[src/rtl/piso_serializer.sv]
// piso_serializer: parallel-in/serial-out transmitter with a valid/ready load, LSB- or MSB-first
// Ports: clk; reset_n (asynchronous, active-low);
//        load_valid/load_ready/load_data/load_dir: word handshake, captured on accept;
//        serial_out/serial_valid: current frame bit and its qualifier;
//        busy: frame in progress; done: one-cycle pulse the cycle after the last frame bit.
// Build option: define PISO_PARITY_EN to append an even-parity bit (^data) to every frame.
module piso_serializer #(
    parameter int N = 4
) (
    input  logic         clk,
    input  logic         reset_n,
    input  logic         load_valid,
    output logic         load_ready,
    input  logic [N-1:0] load_data,
    input  logic         load_dir,
    output logic         serial_out,
    output logic         serial_valid,
    output logic         busy,
    output logic         done
);
    localparam int CW = $clog2(N);
    localparam logic [CW-1:0] LAST = CW'(N - 1);
`ifdef PISO_PARITY_EN
    typedef enum logic [1:0] {IDLE, SHIFT, PARITY} state_t;
`else
    typedef enum logic {IDLE, SHIFT} state_t;
`endif
    state_t        state_q, state_d;
    logic [N-1:0]  sreg_q, sreg_d;
    logic [CW-1:0] cnt_q, cnt_d;
    logic          dir_q, dir_d;
    logic          done_q, done_d;
`ifdef PISO_PARITY_EN
    logic          par_q, par_d;
`endif

    always_ff @(posedge clk or negedge reset_n) begin
        if (!reset_n) begin
            state_q <= IDLE;
            sreg_q  <= '0;
            cnt_q   <= '0;
            dir_q   <= 1'b0;
            done_q  <= 1'b0;
`ifdef PISO_PARITY_EN
            par_q   <= 1'b0;
`endif
        end else begin
            state_q <= state_d;
            sreg_q  <= sreg_d;
            cnt_q   <= cnt_d;
            dir_q   <= dir_d;
            done_q  <= done_d;
`ifdef PISO_PARITY_EN
            par_q   <= par_d;
`endif
        end
    end

    always_comb begin
        state_d = state_q;
        sreg_d  = sreg_q;
        cnt_d   = cnt_q;
        dir_d   = dir_q;
        done_d  = 1'b0;
`ifdef PISO_PARITY_EN
        par_d   = par_q;
`endif
        case (state_q)
            IDLE: begin
                if (load_valid) begin
                    state_d = SHIFT;
                    sreg_d  = load_data;
                    dir_d   = load_dir;
                    cnt_d   = '0;
`ifdef PISO_PARITY_EN
                    par_d   = ^load_data;
`endif
                end
            end
            SHIFT: begin
                // The outgoing bit always sits at the end selected by dir, so shift toward it.
                sreg_d = dir_q ? sreg_q << 1 : sreg_q >> 1;
                cnt_d  = cnt_q + 1'b1;
                if (cnt_q == LAST) begin
                    cnt_d = '0;
`ifdef PISO_PARITY_EN
                    state_d = PARITY;
`else
                    state_d = IDLE;
                    done_d  = 1'b1;
`endif
                end
            end
`ifdef PISO_PARITY_EN
            PARITY: begin
                state_d = IDLE;
                done_d  = 1'b1;
            end
`endif
            default: state_d = IDLE;
        endcase
    end

    assign load_ready   = state_q == IDLE;
    assign busy         = state_q != IDLE;
    assign serial_valid = state_q != IDLE;
    assign done         = done_q;
`ifdef PISO_PARITY_EN
    assign serial_out   = (state_q == SHIFT) ? (dir_q ? sreg_q[N-1] : sreg_q[0])
                                             : ((state_q == PARITY) & par_q);
`else
    assign serial_out   = (state_q == SHIFT) ? (dir_q ? sreg_q[N-1] : sreg_q[0]) : 1'b0;
`endif
endmodule

[config.mk]
export PLATFORM = ihp-sg13g2
export DESIGN_NAME = piso_serializer
export DESIGN_NICKNAME = d
export VERILOG_FILES = /design/src/rtl/piso_serializer.sv
export SDC_FILE = /design/constraint.sdc
export NUM_CORES = 1
export LEC_CHECK = 0
export BUFFER_PORTS_ARGS = -buffer_cell sg13g2_buf_1
export CELL_PAD_IN_SITES_DETAIL_PLACEMENT = 0
export CELL_PAD_IN_SITES_GLOBAL_PLACEMENT = 1
export CORE_AREA = 35 35 98 101
export DETAILED_ROUTE_END_ITERATION = 10
export DIE_AREA = 0 0 133 136
export GPL_TIMING_DRIVEN = 0
export MAX_ROUTING_LAYER = Metal4
export PLACE_DENSITY_LB_ADDON = 0.2
export SETUP_SLACK_MARGIN = 0.15
export SLEW_MARGIN = 5
export SYNTH_ARGS = -nofsm -noshare
export SYNTH_HDL_FRONTEND = slang
export SYNTH_SLANG_ARGS = --single-unit
[constraint.sdc]
create_clock -name clk -period 0.81 [get_ports clk]
set_input_delay 0.1215 -clock clk [delete_from_list [all_inputs] [get_ports clk]]
set_output_delay 0.1215 -clock clk [all_outputs]
set_load 0.05 [all_outputs]
Word level (Yosys, flattened, before mapping):

Index checks and enable logic that the tools add are counted.

* bits in registers: 9
* input port bits: 8
* output and inout bits: 5
* word-level logic and storage cells: 23

* add/sub/neg operators: 1
* equal/unequal tests: 2
* muxes and demuxes: 13
* bitwise logic cells: 1
* reductions and logical operators: 1

Operators by type and width (number)
* $mux 4: 2
* $pmux 4 s2: 1
* $mux 1: 6
* $mux 2: 2
* $pmux 2 s2: 1
* $add 2x1->2 const B: 1
* $eq 2x2->1 const B: 1
* $ne 2x2->1 const B: 1
* $pmux 1 s2: 1
* $reduce_and 2->1: 1
* $not 1->1: 1

Depth between registers and ports, before layout:

* depth in word-level cells: 3
* gate-level depth with buffers: 3
* gate-level depth less buffers: 2

Worst setup path before layout:

Ideal clock, no wire load.

* path kind: flip-flop to output port
* start: register state_q (netlist: busy)
* end: output serial_out
* arrival: 1.043 ns
* path slack: -0.354 ns
* stages on the path, launching flop included: 4
* path buffers: 1
* path through: dfrbpq_1 -> buf_8 -> inv_1 -> a21oi_1

* cells in the longest elaborated chain, start to end: 1

Ends and longest elaborated chain
* start, declared: line 28 `state_t state_q, state_d;`
* start signal, assigned: line 48 `state_q <= state_d;`
* $mux 1: line 112 `assign serial_out = (state_q == SHIFT) ? (dir_q ? sreg_q[N-1] : sreg_q[0]) : 1'b0;`
* end, declared: line 16 `output logic serial_out,`

No other way between the ends.

Worst setup path in the final report:

Same ends and word-level chain as after synthesis.

==> run metrics <==
# Taps=0; Die Y=around 140 um; most common cell after layout, fill and taps aside=buf_1; Synth cell types=13; Clock Path Buffers=2; Metal4 WL=0 um; final worst-path cycle share=0.994; count of pins over their slew limit=0; Reg clk slew, reported paths=about 0.050 ns; Seq pwr share=0.450; critical path class=reg -> out; Antenna Cells=0; Worst EP required=0.69 ns; min-delay worst type=in -> async; Root Buffer Master=buf_2; outcome=finished, final reports clean; input/output buffers=11; H-tree levels=1; Die ar.=around 18,000 um^2; GRT Resource Usage Total=0.0198; Post-Syn Nets=between 40 and 50; Clk Latency, worst-skew pair=approximately 0.15 ns; synthesis warning total=1; CP most frequent cell=buf_8; Worst Setup Start Kind=register; Worst Path Arrival=around 0.68 ns; Avg Cell Area, Syn=between 20 and 25 um^2; post-route ant nets=0; cts bufs inserted=3; Final #Nets=between 70 and 80; Initial DRT Pass Iterations=3; Routed wire per std cell=25.9 um; Metal2 wire length=681 um; hpwl dp=between 1000 and 1500 um; number of global-route vias before repair=between 300 and 400; Mapped Area=around 840 um^2; first-pass GRT wire length=~2600 um; die width=133 um; gr ovfl total=0; top sig layer=Metal3; R2R Setup Slk=roughly 0.010 ns; Sw Share=0.275; P_sw=around 600 uW; crit path max fanout=4; Final Power=about 2.2 mW; power share of the clock group=0.077; RSZ-0062 raised after global routing=true; CTS Sinks=9; total wire length=between 1500 and 2000 um; worst slew pin tran=~0.23 ns; Post-Synthesis Cells=37; hold bufs inserted after CTS=0; CP Cell Sequence=buf_8, buf_16, inv_8, a21oi_2, buf_8; Crit path buffers/inverters=4; via count=between 300 and 400; largest net degree at the start of global routing=9; Top Ports=13; power density cells=approximately 1900 nW/um^2; Final setup violation count=0; Metal3 WL=around 970 um; peak per-stage delay on the critical path=about 0.20 ns; Max transition margin=0.909; flops & latches, synth=9; CTS tree=built; Comb power frac=0.473; Initial Util=0.220; commonest non-fill, non-tap cells in the layout=14 x buf_1, 12 x mux2_1, 8 x buf_2, 7 x dfrbpq_1, 6 x buf_8; max-cap viol count=0; share of layout cells above drive strength 1=0.313; fin crit period=0.805 ns; initial antenna violation count=0; Via density=~5.1; CP max-delay cell=dfrbpq_2; Area Growth Syn to Fin=40.3%; Top delay family on crit path=buffers and inverters; CP endpoint kind=primary output; post-synthesis sequential area ratio=0.526; core area=3800 um^2; P_leak=173 nW; Pint=approximately 1.6 mW; Core Rows=16; Peak VDD IR=between 7 and 8 mV; max-fanout violation count=0; Fmax=1.24 GHz; Final Hold Vio Count=0; utilization after layout=0.309; 1st-iter DRT viols=9; DRC=0; GPL Wtd Cong=about 0.59; Final Skew=0.00504 ns
## flip-flops by register name (all words and copies together) (netlist names)
signal,count
cnt_q,2
busy,1
sreg_q,4
dir_q,1
done,1
## through the flow
step	instances	hold WS [ns]	instance area, um^2	setup WS (ns)	setup TNS (ns)
2_1_floorplan	37	0.219	858	0.0763	0
3_3_place_gp	48	0.314	938	0.0413	0
3_5_place_dp	50	0.302	953	-0.146	-0.415
4_1_cts	59	0.140	1120	-0.0133	-0.0163
5_1_grt	64	0.133	1180	-0.0499	-0.150
6_report	64	0.146	1180	0.00484	0
## per-layer routing
metal	global-route usage	vias up
Metal5	-	-
Metal4	0	0
Metal3	0.0309	0
Metal2	0.0251	141
Metal1	-	186
## path summary, 6_finish.rpt
check                             end  cells past startpoint  startpoint
max reg2reg                     dir_q                      5        busy
min reg2reg                      done                      1    cnt_q[1]
max                        serial_out                      5        busy
max in group asynchronous        done                      2     reset_n
min in group clk                dir_q                      2    load_dir
min                         sreg_q[1]                      1     reset_n
## cell type report
type	count	area [um^2]
sequential	9	445
clock inverter	1	5.44
multi-input combinational	24	347
timing repair buffer	23	278
clock buffer	3	27.2
inverter	1	18.1
buffer	3	56.2
fill	254	2630
## kinds of logic after synthesis
logic type	synth area share
flops	0.526
simple gates	0.0996
mux	0.260
xor+xnor	0.0173
compound gates	0.0260
buf+inv	0.0714
## power groups by stage
stage / combinational, mW / sequential, mW / clock (mW)
5_1_grt: 1.10 / 0.999 / 0.195
4_1_cts: 0.946 / 0.997 / 0.174
3_3_place_gp: 0.697 / 1.01 / 0
2_1_floorplan: 0.521 / 1.03 / 0
3_5_place_dp: 0.704 / 1.00 / 0
6_report: 1.03 / 0.984 / 0.168
## repair_timing
action                                 in CTS  in global routing
setup buffers                               5                  5
endpoints found under the hold margin       0                  0
setup endpoints to repair                  14                 13
resized for setup                          18                  4
## cell usage after synthesis
master     n  area, um^2
nand2_1    1        7.26
nor2b_1    3        27.2
buf_1      1        7.26
dfrbpq_1   9         441
inv_1      1        5.44
and3_1     2        25.4
a21o_1     1        12.7
xor2_1     1        14.5
nand2b_1   1        9.07
buf_8      2        47.2
a21oi_1    1        9.07
nor2_1     2        14.5
mux2_1    12         218
Power figures use the tool's default switching activity.
